## src/rtl/icache_axi_rd_bridge.sv

```systemverilog
// icache_axi_rd_bridge: I-cache line/word fetch to AXI4 INCR read bridge, one request outstanding. Rev 1.0
// Optional watchdog enabled by defining ICACHE_RD_TIMEOUT_EN.
`default_nettype none

module icache_axi_rd_bridge #(
  parameter logic [3:0] AXI_ID  = 4'h0,
  parameter int         TIMEOUT = 256
) (
  input  logic        clk,
  input  logic        rstn,
  // cache side
  input  logic        i_arvalid,
  output logic        i_arready,
  input  logic [31:0] i_araddr,
  input  logic        i_uncache,
  output logic        i_rvalid,
  input  logic        i_rready,
  output logic [31:0] i_rdata,
  output logic        i_rlast,
  output logic        i_rerr,
  // AXI side
  output logic [3:0]  arid,
  output logic [31:0] araddr,
  output logic [7:0]  arlen,
  output logic [2:0]  arsize,
  output logic [1:0]  arburst,
  output logic        arvalid,
  input  logic        arready,
  input  logic [31:0] rdata,
  input  logic [1:0]  rresp,
  input  logic        rlast,
  input  logic        rvalid,
  output logic        rready
);

  typedef enum logic [1:0] {
    IDLE  = 2'd0,
    AR    = 2'd1,
    RD    = 2'd2,
    DRAIN = 2'd3
  } state_t;

  state_t     state;
  logic       uncached;
  logic [1:0] cnt;

  logic ar_hs;
  logic r_hs;
  logic out_hs;
  logic final_beat;
  logic beat_err;

  if (TIMEOUT < 2) begin : g_timeout_chk
    $error("TIMEOUT must be at least 2");
  end

  assign arid    = AXI_ID;
  assign arsize  = 3'b010;
  assign arburst = 2'b01;

  assign i_arready = (state == IDLE);
  assign rready    = ((state == RD) && (!i_rvalid || i_rready)) || (state == DRAIN);

  assign ar_hs      = arvalid && arready;
  assign r_hs       = rvalid && rready;
  assign out_hs     = i_rvalid && i_rready;
  assign final_beat = uncached || (cnt == 2'd3);
  // AXI rlast is only cross-checked; the beat count alone decides i_rlast.
  assign beat_err   = (rresp != 2'b00) || (rlast != final_beat);

`ifdef ICACHE_RD_TIMEOUT_EN
  localparam int WDW = $clog2(TIMEOUT + 1);
  logic [WDW-1:0] wd;
  logic           abandon;
  logic           waiting;

  // After the final beat is loaded, only the cache can stall us, not the slave.
  assign waiting = (state == AR) || ((state == RD) && !(i_rvalid && i_rlast));
`endif

  always_ff @(posedge clk or negedge rstn) begin
    if (!rstn) begin
      state    <= IDLE;
      uncached <= 1'b0;
      cnt      <= 2'd0;
      arvalid  <= 1'b0;
      araddr   <= 32'd0;
      arlen    <= 8'd0;
      i_rvalid <= 1'b0;
      i_rdata  <= 32'd0;
      i_rlast  <= 1'b0;
      i_rerr   <= 1'b0;
`ifdef ICACHE_RD_TIMEOUT_EN
      wd       <= '0;
      abandon  <= 1'b0;
`endif
    end else begin
      if (out_hs) begin
        i_rvalid <= 1'b0;
      end

      case (state)
        IDLE: begin
          if (i_arvalid) begin
            uncached <= i_uncache;
            araddr   <= i_araddr & (i_uncache ? 32'hFFFF_FFFC : 32'hFFFF_FFF0);
            arlen    <= i_uncache ? 8'd0 : 8'd3;
            arvalid  <= 1'b1;
            cnt      <= 2'd0;
            state    <= AR;
          end
        end
        AR: begin
          if (ar_hs) begin
            arvalid <= 1'b0;
            state   <= RD;
          end
        end
        RD: begin
          if (r_hs) begin
            i_rdata  <= rdata;
            i_rvalid <= 1'b1;
            i_rlast  <= final_beat;
            i_rerr   <= beat_err;
            cnt      <= cnt + 2'd1;
            if (final_beat && !rlast) begin
              state <= DRAIN;
            end
          end else if (out_hs && i_rlast) begin
            state <= IDLE;
          end
        end
        DRAIN: begin
`ifdef ICACHE_RD_TIMEOUT_EN
          if (abandon) begin
            // No AR was ever accepted, so no R beats will come to drain.
            if (out_hs) begin
              abandon <= 1'b0;
              state   <= IDLE;
            end
          end else if (r_hs && rlast) begin
            state <= IDLE;
          end
`else
          if (r_hs && rlast) begin
            state <= IDLE;
          end
`endif
        end
        default: state <= IDLE;
      endcase

`ifdef ICACHE_RD_TIMEOUT_EN
      if (waiting) begin
        if (ar_hs || r_hs) begin
          wd <= '0;
        end else if (wd == WDW'(TIMEOUT - 1)) begin
          if (!i_rvalid || i_rready) begin
            wd       <= '0;
            i_rdata  <= 32'd0;
            i_rvalid <= 1'b1;
            i_rlast  <= 1'b1;
            i_rerr   <= 1'b1;
            arvalid  <= 1'b0;
            abandon  <= (state == AR);
            state    <= DRAIN;
          end
        end else begin
          wd <= wd + WDW'(1);
        end
      end else begin
        wd <= '0;
      end
`endif
    end
  end

endmodule

`default_nettype wire

```

## config.mk

```make
export PLATFORM = asap7
export DESIGN_NAME = icache_axi_rd_bridge
export DESIGN_NICKNAME = d
export VERILOG_FILES = /design/src/rtl/icache_axi_rd_bridge.sv
export SDC_FILE = /design/constraint.sdc
export NUM_CORES = 1
export LEC_CHECK = 0
export ABC_AREA = 0
export BUFFER_PORTS_ARGS = -buffer_cell BUFx4_ASAP7_75t_R
export CAP_MARGIN = 10
export CORE_ASPECT_RATIO = 1.25
export CORE_MARGIN = 1
export CORE_UTILIZATION = 35
export CORNER = BC
export CTS_BUF_LIST = BUFx2_ASAP7_75t_R
export DETAILED_ROUTE_END_ITERATION = 7
export SLEW_MARGIN = 10
export SYNTH_ARGS = -nofsm -noshare
export SYNTH_HDL_FRONTEND = slang
export SYNTH_SLANG_ARGS = --single-unit
```

## constraint.sdc

```tcl
# times in ps, capacitances in fF
create_clock -name clk -period 190 [get_ports clk]
set_input_delay 9.5 -clock clk [delete_from_list [all_inputs] [get_ports clk]]
set_output_delay 9.5 -clock clk [all_outputs]
set_load 2 [all_outputs]
```

==> out/summary.md, run 1 <==
The clock reaches the later pin of the worst-skew pair after 47 ps. The longest clock path from root to sink contains 2 buffers. Dividing the detail-routed wire length by the instance count gives 1.57 µm. In the final timing run, aggregate negative setup slack is 0 ps.

Entering global routing, the biggest net connects 64 pins. Among all stages on the critical path, the largest delay is contributed by DFFASRHQNx1. The mean instance size in the synthesized netlist works out to 0.143 µm².

The leading cell type in the layout, fill and taps excluded is BUFx2. Leaving out fill and tap cells, the most frequent cells in the layout are BUFx2 (144), BUFx4 (142), TIEHIx1 (74). The die height is 15.2 µm, and the weighted congestion reported at the end of routability-driven placement is 0.512.

The H-tree generated during clock tree synthesis spans 3 levels. The type of the setup path with the least slack is reg -> out. Buffers inserted during clock tree synthesis total 9. The Yosys warning count was 1. On the worst path, the slowest cell contributes a delay of 51 ps. For the final max-slew violation count, the log shows 0. The tools report the nature of the critical path endpoint as a primary output. The share of the Yosys chip area taken by registers is 55.7%.

The logs give 110 for the first-iteration detailed-routing DRC count and 5 for the hold violation count in the final report. For the worst-case hold slack, the log shows -11.5 ps. Clock tree synthesis selected as its root buffer the cell BUFx2. After synthesis, the largest area contributor takes up 55.7% of total cell area.

In the final layout, the multi-input gates occupy 15.5 µm². Summing all flip-flop and latch instances after layout gives 27.3 µm². Non-filler instance count after layout: 790.

The largest area contributor in the synthesized netlist is DFFASRHQNx1. Area added between synthesis and finish: 61.6%. The number of port buffers is 141, and the post-route DRC violation count is 0. The number of clock sinks was 72; the count of buffer and inverter cells on the critical path was 3. The core region is 136 µm². In this run the core area contains 48 standard-cell rows. The total of flip-flops plus latches after synthesis is 72. The initial utilization of the core area, before any placement, comes to 35.9%. After detailed placement, the design holds a cell count of 638.

Cells with a size suffix above 1 make up 54.3% of the layout. The utilization after layout was 58.0%. For the via count of the first global-routing pass, the log shows 4,206. Once detail routing completed, the nets flagged for antenna violations numbered 0.

Measured along the x axis, the die boundary spans 12.6 µm. The checks that failed: negative hold slack. For the number of optimization iterations in the first detailed-route pass, the log shows 3. The kind of cell with the highest combined delay along the critical path is buffers and inverters. VDD sags by at most 13.0 mV. The minimum clock period after layout was 182 ps; the first-pass GRT wire length was 1.95 mm. Summed over all cells, the static leakage comes to 39.1 nW.

The floorplan step defined a die boundary enclosing 192 µm². The launching instance or port of the critical path is state[1]$_DFFE_PN0P_. The number of top-level pins is 161.

The flow ran to the end, but the final reports show violations. In this run the critical register-to-register path is captured at i_rerr$_DFFE_PN0P_. TritonCTS built the clock tree. The tools report the type of origin of the critical path as a flop.

The area of the mapped netlist was 49.0 µm²; the via count was 4,252. The arrival time at the worst endpoint is 173 ps, and the final-stage net count is 763. In the post-synthesis netlist, the biggest area contributors are DFFASRHQNx1 (56%), AO21x1 (6.6%), AND3x1 (6.4%). The logs give 7.87% for the global router's overall resource usage and 94 µm for the M4 layer wire length in the routed design. Setup repair after global routing left no endpoint under its margin. The power density relative to cell area was 38,500 nW/µm²; the placed wire-length estimate was 833 µm. The tools report the total congestion overflow as 0. The startpoint of the worst register-to-register path was i_rvalid$_DFF_PN0_. The highest metal layer carrying signal wires in the routed design is M5.

The tools report the worst clock skew as 5.78 ps. Power comes to 3.05 mW. At the pin with the least slew margin, the transition time is 205 ps. The tool flagged a number of max-cap violations equal to 0.

Required time of the critical path: 181 ps. For this block, the routed nets add up to 1.24 mm of wire. The final-report setup violation count was 0. The number of different library cells in the post-synthesis netlist was 26. The critical path goes through INVx2, BUFx12f, OA21x2, BUFx4.

In the routed layout, each cell is associated on average with a via count of 5.38. The repair_antennas step left the layout with diodes totalling 0. The last element of the critical path is rready. Fill cells in the final layout number 737. The class of the worst hold path was in -> async.

Synthesis produced 343 cells. Clock input transition at the sequential cells of the worst setup and hold paths: 26 ps. Static timing analysis puts the maximum clock frequency at 5490 MHz. The number of cells on the worst reg-to-reg path came out at 5. The worst pin sits at a relative slew slack of 35.8%. The critical path crosses 4 cells after its start point. Of all nets on the critical path, the largest fanout is 17. The run gives 628 µm as the M3 routed wirelength. The fraction of the cycle the final worst path needs works out to 95.9%. For this block, wires on M2 add up to 418 µm.

The flop-to-flop setup slack is 14 ps.
## cell type report
class / instances / area share (%)
sequential: 72 / 34.5
clock buffer: 10 / 0.921
timing repair buffer: 284 / 32.1
multi-input combinational: 163 / 19.6
tap: 96 / 3.54
inverter: 70 / 3.89
clock inverter: 6 / 0.552
tie: 89 / 4.92
## worst min path at each step
stage	from	to	slack [ps]	cells after the start
6_report	rstn	state[0]$_DFFE_PN0P_	-11	3
5_1_grt	rdata[13]	i_rdata[13]$_DFFE_PN0P_	0.3	4
4_1_cts	rdata[22]	i_rdata[22]$_DFFE_PN0P_	0.3	4
3_5_place_dp	i_araddr[21]	araddr[21]$_DFFE_PN0P_	32	2
3_3_place_gp	i_araddr[21]	araddr[21]$_DFFE_PN0P_	31	2
2_1_floorplan	rstn	araddr[10]$_DFFE_PN0P_	-7	0
## flip-flops by register name, indices dropped and copies added (netlist names)
signal / cells
i_rdata: 32
araddr: 30
cnt: 2
state: 2
arlen: 1
arvalid: 1
i_rerr: 1
i_rlast: 1
i_rvalid: 1
uncached: 1
## tightest hold or removal path, delay by kind of cell
| family | cells | cell delay, ps |
|---|---|---|
| buffers and inverters | 3 | 51 |
## layer usage
metal | global-route usage, % | vias to the layer above
M1 | - | 1655
M2 | 15.4 | 2241
M3 | 16.6 | 247
M4 | 2.43 | 109
M5 | 4.07 | 0
M6 | 0 | 0
M7 | 0 | -
## kinds of logic (layout without fill, tap and decap cells)
family,count (synthesis),after routing,synth area share [%]
AND/OR/NAND/NOR,79,79,14.4
buffers and inverters,106,370,12.5
AO/OA/AOI/OAI,82,82,16.6
XOR/XNOR,2,2,0.655
flip-flops,72,72,55.7
other,2,89,0.179
## cell usage after synthesis (all sizes together)
cell and number:
OAI21 2, OR4 1, NOR2 3, OA22 1, TIEHI 1, BUF 36, OA21 7, TIELO 1
OA211 2, OR2 2, AO221 1, NAND2 7, AND3 36, DFFASRHQN 72, XNOR2 2, OAI22 1
INV 70, AO21 67, OA221 1, AND2 30
## what timing repair did
action	4_1_cts	5_1_grt
hold endpoints to repair	141	5
endpoints found under the setup margin	1	1
hold buffers	129	5
resized for setup	1	1
setup buffers	1	0
gates cloned	0	1
## per-stage QoR
stage	worst slack (ps)	hold WS, ps	instance area, µm²
global route	1.13	0.308	79.2
global placement	21.0	31.4	67.9
CTS	0.856	0.250	78.6
floorplan	23.2	-7.40	52.8
detailed placement	20.6	31.7	67.9
finish	7.81	-11.5	79.2
## power breakdown
part | total [mW] | internal [mW] | switching, mW
sequential | 1.03 | 0.936 | 0.0960
combinational | 1.72 | 0.955 | 0.762
clock | 0.296 | 0.0863 | 0.210
total | 3.05 | 1.98 | 1.07
Note: power is estimated with default switching activity, not from simulation.
==> inputs of run 2 (changes only) <==
--- a/config.mk
+++ b/config.mk
@@ -6,7 +6,6 @@
 export NUM_CORES = 1
 export LEC_CHECK = 0
 export ABC_AREA = 0
-export BUFFER_PORTS_ARGS = -buffer_cell BUFx4_ASAP7_75t_R
 export CAP_MARGIN = 10
 export CORE_ASPECT_RATIO = 1.25
 export CORE_MARGIN = 1
@@ -14,6 +13,7 @@
 export CORNER = BC
 export CTS_BUF_LIST = BUFx2_ASAP7_75t_R
 export DETAILED_ROUTE_END_ITERATION = 7
+export DONT_BUFFER_PORTS = 1
 export SLEW_MARGIN = 10
 export SYNTH_ARGS = -nofsm -noshare
 export SYNTH_HDL_FRONTEND = slang
==> run 2 against run 1 <==
  * The run now ends clean
  * Count of clock-buffer cells in the layout decreased by 1
  * Maximum frequency shrank 1.7%
  * Highest routed layer unchanged
  * Flip-flop and latch count is the same
  * Worst setup slack worse by 3.2 ps
  * Sequential share of layout area grew 4.3 points
  * Total power down 9.3%
  * First-iteration DRC count decreased by 11%
  * Largest power group unchanged
  * Register-to-register slack worse by 9.7 ps
  * Cell count decreased by 7.8%
  * Utilization decreased by 6.4 points
==> out/summary.md, run 2 (same netlist as run 1, synthesis figures left out) <==
The flow ran to the end, and the final reports show no timing, DRC or antenna violations. TritonCTS built the clock tree. Number of flip-flops in the largest register: 32 (unchanged). The run gives 52.3% (-4.1 points) as the combinational share of power. The non-filler instance count after layout is 728 (-7.8%), and the number of port buffers is 0 (-100%). Net switching component of the power: 1.06 mW (-1.1%). The pin count of the biggest net entering global routing came out at 73 (+14%). The first-iteration detailed-routing DRC count is 98 (-11%), and the overall power after layout is 2.76 mW (-9.3%). More flip-flops sit in one register than any other, and that register is i_rdata. The endpoint identified for the worst register-to-register timing path is araddr[21]$_DFFE_PN0P_. The fraction of final layout cells sized beyond drive strength 1 was 49.8% (-4.5 points); the TritonCTS buffer count was 9 (unchanged). Leaving out fill and tap cells, the most frequent cells in the layout are BUFx2 (220), TIEHIx1 (74), DFFASRHQNx1 (72). The library cell used most frequently in the layout, excluding fill and tap cells, is BUFx2. The placed wire-length estimate is 759 µm (-8.9%). The area growth from synthesis to layout is 43.6%.

The hold violation count in the final report is 0 (-5), and the total internal power is 1.71 mW (-14%). The number of placement rows was 48 (unchanged). CTS placed an instance of BUFx2 at the clock tree root. The relative contribution of the clock network to total power was 10.4% (+0.7 points); the number of top-level pins was 161 (unchanged). The number of clock sinks came out at 72 (unchanged). The worst setup path is launched from a flop.

The startpoint of the worst register-to-register path was state[1]$_DFFE_PN0P_. The tools report the initial core utilization as 35.9% (unchanged). The cell family contributing the most delay on the critical path is buffers and inverters.

The sequential share of power is 37.3% (+3.4 points), and the maximum buffer depth of the clock tree is 2 (unchanged). The minimum clock period after layout is 185 ps (+3.20 ps), and the number of optimization iterations in the first detailed-route pass is 4 (+1). The actual transition at the worst max-transition pin works out to 242 ps (+36.3 ps). The instance count on the critical path is 6 (+2). The tools report the H-tree depth as 3 (unchanged). The filler cell count in the final layout is 673 (-8.7%).

The die height works out to 15.2 µm (unchanged). The final max-slew violation count was 0 (unchanged). The chip width is 12.6 µm (unchanged). The arrival time at the worst endpoint was 219 ps (+46 ps).

The count of buffer and inverter cells on the critical path was 3 (unchanged); the cell count after placement was 498 (-22%). The class of the worst hold path was in -> async. The logs give 5.43 ps (-0.347 ps) for the worst clock skew and 4,077 (-4.1%) for the via count. The logs give 1.72 mm (-12%) for the first-pass GRT wire length and 0 (unchanged) for the count of antenna diodes in the layout. The vias per cell was 5.60 (+4.1%). The logs give 10.0 mV (-23%) for the worst-case vdd ir drop and 0 (unchanged) for the total congestion overflow.

Number of cells on the worst reg-to-reg path: 6 (+1). The post-layout worst setup margin came out at 4.62 ps (-3.20 ps). The longest individual stage delay on the worst path was 50 ps (about the same); the worst setup slack after placement was 13.1 ps (-7.47 ps).

For the final-report setup violation count, the log shows 0 (unchanged). The tools report the timing-limited maximum frequency as 5390 MHz (-1.7%). The required time of the critical path was 223 ps (+43 ps). The largest registers in the layout are i_rdata: 32 flops, araddr: 30 flops.

The reported leakage power was 33.0 nW (-16%); the post-route DRC violation count was 0 (unchanged). Walking the worst path, the cells encountered are BUFx3, AND2x2, NAND2x1, BUFx4f, OA21x2, BUFx2. The detailed-route wire length per cell is 1.72 µm (+9.4%). The number of max-cap violations is 0 (unchanged). The flop-to-flop setup slack is 5 ps (-10 ps). The fraction of the cycle the final worst path needs is 97.6% (+1.7 points), and the worst relative slew slack is 24.5% (-11 points). STA classifies the critical path endpoint as a flop.

The post-route antenna net violation count is 0 (unchanged), and the maximum net fanout on the critical path is 27 (+10). Clock input transition at the sequential cells of the worst setup and hold paths: 29 ps (+3 ps). For the detailed-route wire length, the log shows 1.25 mm (+0.81%).

The power density relative to cell area is 39,300 nW/µm² (+2.0%), and the weighted congestion reported at the end of routability-driven placement is 0.534 (+4.3%). The final-stage net count was 701 (-8.1%); the area of the placeable core was 136 µm² (unchanged). The proportion of total power due to net switching works out to 38.2% (+3.1 points). The source-to-sink clock delay at the later pin of the worst-skew pair was 47 ps (about the same). The tools report the via count of the first global-routing pass as 3,547 (-16%). Type of the setup path with the least slack: reg -> reg. Die footprint: 192 µm² (unchanged). The slowest library cell on the worst path was DFFASRHQNx1.

The global router's overall resource usage came out at 7.07% (-0.81 points).
-- run 2: cell types whose count changed in the layout (fill, tap and decap cells not counted), sizes merged --
| cell | before | now |
|---|---|---|
| BUF | 294 | 231 |
| INV | 76 | 77 |
-- run 2: how the worst max path moves through the flow --
stage                                     from                       to
after floorplan           state[0]$_DFFE_PN0P_  i_rdata[14]$_DFFE_PN0P_
after global placement    state[1]$_DFFE_PN0P_  i_rdata[10]$_DFFE_PN0P_
after detailed placement  state[1]$_DFFE_PN0P_  i_rdata[10]$_DFFE_PN0P_
after CTS                 state[1]$_DFFE_PN0P_   araddr[21]$_DFFE_PN0P_
after global routing      state[1]$_DFFE_PN0P_    araddr[2]$_DFFE_PN0P_
final                     state[1]$_DFFE_PN0P_   araddr[21]$_DFFE_PN0P_
-- run 2: final cells by class --
cell class                 count  area (µm²)  area share, %
inverter                      70        3.08           4.37
tie                           89        3.89           5.53
timing repair buffer         222        16.6           23.6
clock buffer                   9       0.656          0.932
multi-input combinational    163        15.6           22.1
tap                           96        2.80           3.98
sequential                    72        27.3           38.8
clock inverter                 7       0.481          0.684
-- run 2: what timing repair did --
item,CTS,global route
setup buffers,1,1
endpoints found under the setup margin,1,16
cloned,0,1
gates resized for setup,1,4
hold endpoints to repair,143,47
pin swaps,0,1
hold buffers,105,106
-- run 2: power groups by stage --
stage	Sequential [mW]	Clock (mW)	Combinational [mW]
floorplan	1.04	0	1.05
global placement	1.05	0	1.10
detailed placement	1.05	0	1.11
CTS	1.03	0.297	1.33
global route	1.04	0.314	1.51
finish	1.03	0.286	1.45
-- run 2: stage by stage --
| stage | util (%) | hold slack (ps) | TNS [ps] | instance area, µm² |
|---|---|---|---|---|
| 6_report | 51.6 | 1.91 | 0 | 70.4 |
| 5_1_grt | 51.6 | 0.532 | -0.488 | 70.4 |
| 4_1_cts | 45.7 | -30.3 | 0 | 62.3 |
| 3_5_place_dp | 39.1 | -6.03 | 0 | 53.4 |
| 3_3_place_gp | 39.1 | -5.88 | 0 | 53.4 |
| 2_1_floorplan | - | -7.40 | 0 | 52.8 |
-- run 2: routing by layer --
layer,GRT usage [%],routed length [µm],vias to the layer above
M2,12.9,381,2125
M4,2.84,119,118
M7,0,0,-
M3,14.6,637,303
M5,4.42,113,0
M6,0,0,0
M1,-,-,1531
==> inputs of run 3 (changes only) <==
--- a/config.mk
+++ b/config.mk
@@ -14,6 +14,7 @@
 export CTS_BUF_LIST = BUFx2_ASAP7_75t_R
 export DETAILED_ROUTE_END_ITERATION = 7
 export DONT_BUFFER_PORTS = 1
+export HOLD_SLACK_MARGIN = 10.0
 export SLEW_MARGIN = 10
 export SYNTH_ARGS = -nofsm -noshare
 export SYNTH_HDL_FRONTEND = slang
==> run 3 against run 2 <==
  * The run now ends with negative hold slack unresolved
  * Via count increased by 1.6%
  * Clock power about the same
  * Register-to-register slack worse by 4 ps
  * Largest power group unchanged
  * Critical endpoint is now i_rdata[26]$_DFFE_PN0P_
  * Maximum frequency down 2.3%
  * Non-clock buffer count up 19
==> out/summary.md, run 3 (same netlist as run 1, synthesis figures left out) <==
STA classifies the critical path endpoint as a flop. The placed wire-length estimate was 759 µm (unchanged); the arrival time at the worst endpoint was 233 ps (+14 ps). The hold violation count in the final report is 10 (+10), and the reported leakage power is 33.7 nW (+2.3%). The detailed-route wire length per cell was 1.69 µm (-1.7%); the maximum net fanout on the critical path was 32 (+19%).

The non-filler instance count after layout is 747 (+2.6%), and the M3 routed wirelength is 638 µm (+0.16%). The global router's overall resource usage is 7.04% (-0.025 points). The weighted congestion reported at the end of routability-driven placement was 0.534 (unchanged); the post-route DRC violation count was 0 (unchanged).

The die footprint was 192 µm² (unchanged). For the final max-slew violation count, the log shows 0 (unchanged). Setup repair after global routing could not meet its margin everywhere.

The tools report the M2 routed wirelength after detailed routing as 372 µm (-2.4%). The worst-case hold slack came out at -7.29 ps (-9.20 ps). The leading cell type in the layout, fill and taps excluded is BUFx2. The chip width was 12.6 µm (unchanged). The logs give 47 ps (about the same) for the source-to-sink clock delay at the later pin of the worst-skew pair and 52.6% (+0.97 points) for the utilization after layout. The sum of negative setup slack is 0 ps (unchanged). TritonCTS built the clock tree. The cell count after placement came out at 498 (unchanged). The number of placement rows was 48 (unchanged). The fraction of the cycle the final worst path needs works out to 99.8% (+2.3 points). Longest individual stage delay on the worst path: 46 ps (-4 ps). Vias per cell: 5.55 (-0.97%).

The worst setup path is launched from a flop. The buffer type at the clock tree root is BUFx2. The logs give 4.82 ps (-0.609 ps) for the worst clock skew and 0 (unchanged) for the final-report setup violation count.

Area added between synthesis and finish: 46.4%. The final reports fail on negative hold slack. The tools report the required time of the critical path as 233 ps (+9 ps).

The total congestion overflow was 0 (unchanged). The worst-case vdd ir drop came out at 10.0 mV (+0.33%). The post-place instance area is 53.4 µm² (unchanged). The number of flip-flops in the largest register is 32 (unchanged).

The number of port buffers was 0 (unchanged). The tools report the count of antenna diodes in the layout as 0 (unchanged). The register with the most flip-flops in the final layout is i_rdata.

The run gives 71.7 µm² (+1.9%) as the summed area of non-filler cells in the final layout. The run gives 2 (unchanged) as the maximum buffer depth of the clock tree. The worst hold path belongs to the class in -> reg.

The post-route antenna net violation count was 0 (unchanged). The largest registers in the layout are i_rdata: 32 flops, araddr: 30 flops. The tools report the timing-limited maximum frequency as 5270 MHz (-2.3%).

Among all stages on the critical path, the largest delay is contributed by DFFASRHQNx1. Detailed-route wire length: 1.26 mm (+0.88%). The run gives 4 (unchanged) as the number of optimization iterations in the first detailed-route pass. The tools report the number of top-level pins as 161 (unchanged). The first-pass GRT wire length was 1.72 mm (-0.46%); the number of max-cap violations was 0 (unchanged). The pin count of the biggest net entering global routing is 73 (unchanged), and the minimum clock period after layout is 190 ps (+4.31 ps). In the layout the commonest cells are BUFx2 (240), TIEHIx1 (74), DFFASRHQNx1 (72). The run gives 3 (unchanged) as the H-tree depth.

For the initial core utilization, the log shows 35.9% (unchanged). The number of clock sinks came out at 72 (unchanged). For the final-stage net count, the log shows 720 (+2.7%). The M4 layer wire length in the routed design was 121 µm (+1.7%); the first-iteration detailed-routing DRC count was 71 (-28%).

The flow ran to the end, but the final reports show violations. The area of the placeable core is 136 µm² (unchanged), and the die height is 15.2 µm (unchanged). The run gives 4,143 (+1.6%) as the via count.

For the worst relative slew slack, the log shows 22.1% (-2.3 points). For the via count of the first global-routing pass, the log shows 3,495 (-1.5%). The setup path with the least slack is of type reg -> reg. The clock input transition at the sequential cells of the worst setup and hold paths was 28 ps (about the same). The count of buffer and inverter cells on the critical path was 2 (-1). The power density relative to cell area was 38,600 nW/µm² (-1.6%). The critical path goes through OA211x2, BUFx3, AND3x1, BUFx2, AO21x2.

Kind of cell adding the most delay to the critical path: compound AO/OA/AOI/OAI gates. The tools report the TritonCTS buffer count as 9 (unchanged). The actual transition at the worst max-transition pin was 249 ps (+7.48 ps).

The fraction of final layout cells sized beyond drive strength 1 was 51.3% (+1.5 points).
run 3: changes by cell type in the layout (fill, tap and decap cells not counted):
cell,previous run,this run
BUFx4f,3,2
BUFx4,1,0
BUFx3,5,6
BUFx2,220,240
run 3: worst paths after layout:
kind,from,end,slack (ps),cells after the start
max in group asynchronous,rstn,araddr[22]$_DFFE_PN0P_,120,2
worst min-delay path,rvalid,state[0]$_DFFE_PN0P_,-7,3
worst min register to register,uncached$_DFFE_PN0P_,uncached$_DFFE_PN0P_,51,2
min in group asynchronous,rstn,i_rdata[17]$_DFFE_PN0P_,11,2
worst max register to register,state[0]$_DFFE_PN0P_,i_rdata[26]$_DFFE_PN0P_,0.3,5
worst max-delay path,state[0]$_DFFE_PN0P_,i_rdata[26]$_DFFE_PN0P_,0.3,5
run 3: timing repair:
action / in CTS / in global routing
resized for setup: 1 / 3
endpoints found under the hold margin: 144 / 70
hold buffers: 106 / 125
setup buffers: 1 / 1
cloned: 0 / 0
pin swaps: 0 / 0
endpoints found under the setup margin: 1 / 15
run 3: area by class of cell:
| class | instances | area, µm² |
|---|---|---|
| fillers | 671 | 64.7 |
| flip-flops and latches | 72 | 27.3 |
| repair buffers | 241 | 17.9 |
| multi-input cells | 163 | 15.6 |
| tie cells | 89 | 3.89 |
| inverters | 70 | 3.08 |
| well taps | 96 | 2.80 |
| clock buffers | 9 | 0.656 |
| clock inverters | 7 | 0.481 |
run 3: worst reg2reg max path, stage delays in order (launching register included):
cell,delay [ps]
DFFASRHQNx1,46
OA211x2,40
BUFx3,32
AND3x1,37
BUFx2,13
AO21x2,18
run 3: where the power goes:
| group | internal [mW] | switching [mW] |
|---|---|---|
| sequential | 0.937 | 0.0935 |
| combinational | 0.695 | 0.755 |
| clock | 0.0798 | 0.209 |
run 3: through the flow:
| stage | total power [mW] | worst slack (ps) |
|---|---|---|
| after floorplan | 2.09 | 23.2 |
| after global placement | 2.16 | 15.6 |
| after detailed placement | 2.17 | 13.1 |
| after CTS | 2.64 | 3.41 |
| after global routing | 2.87 | -4.28 |
| final | 2.77 | 0.310 |
run 3: per-layer routing:
| layer | GRT usage (%) | up-vias | part of all wire, % |
|---|---|---|---|
| M6 | 0 | 0 | 0 |
| M2 | 13.3 | 2138 | 29 |
| M1 | - | 1569 | - |
| M5 | 4.25 | 0 | 10 |
| M3 | 14.3 | 315 | 51 |
| M4 | 2.84 | 121 | 9.6 |
| M7 | 0 | - | 0 |
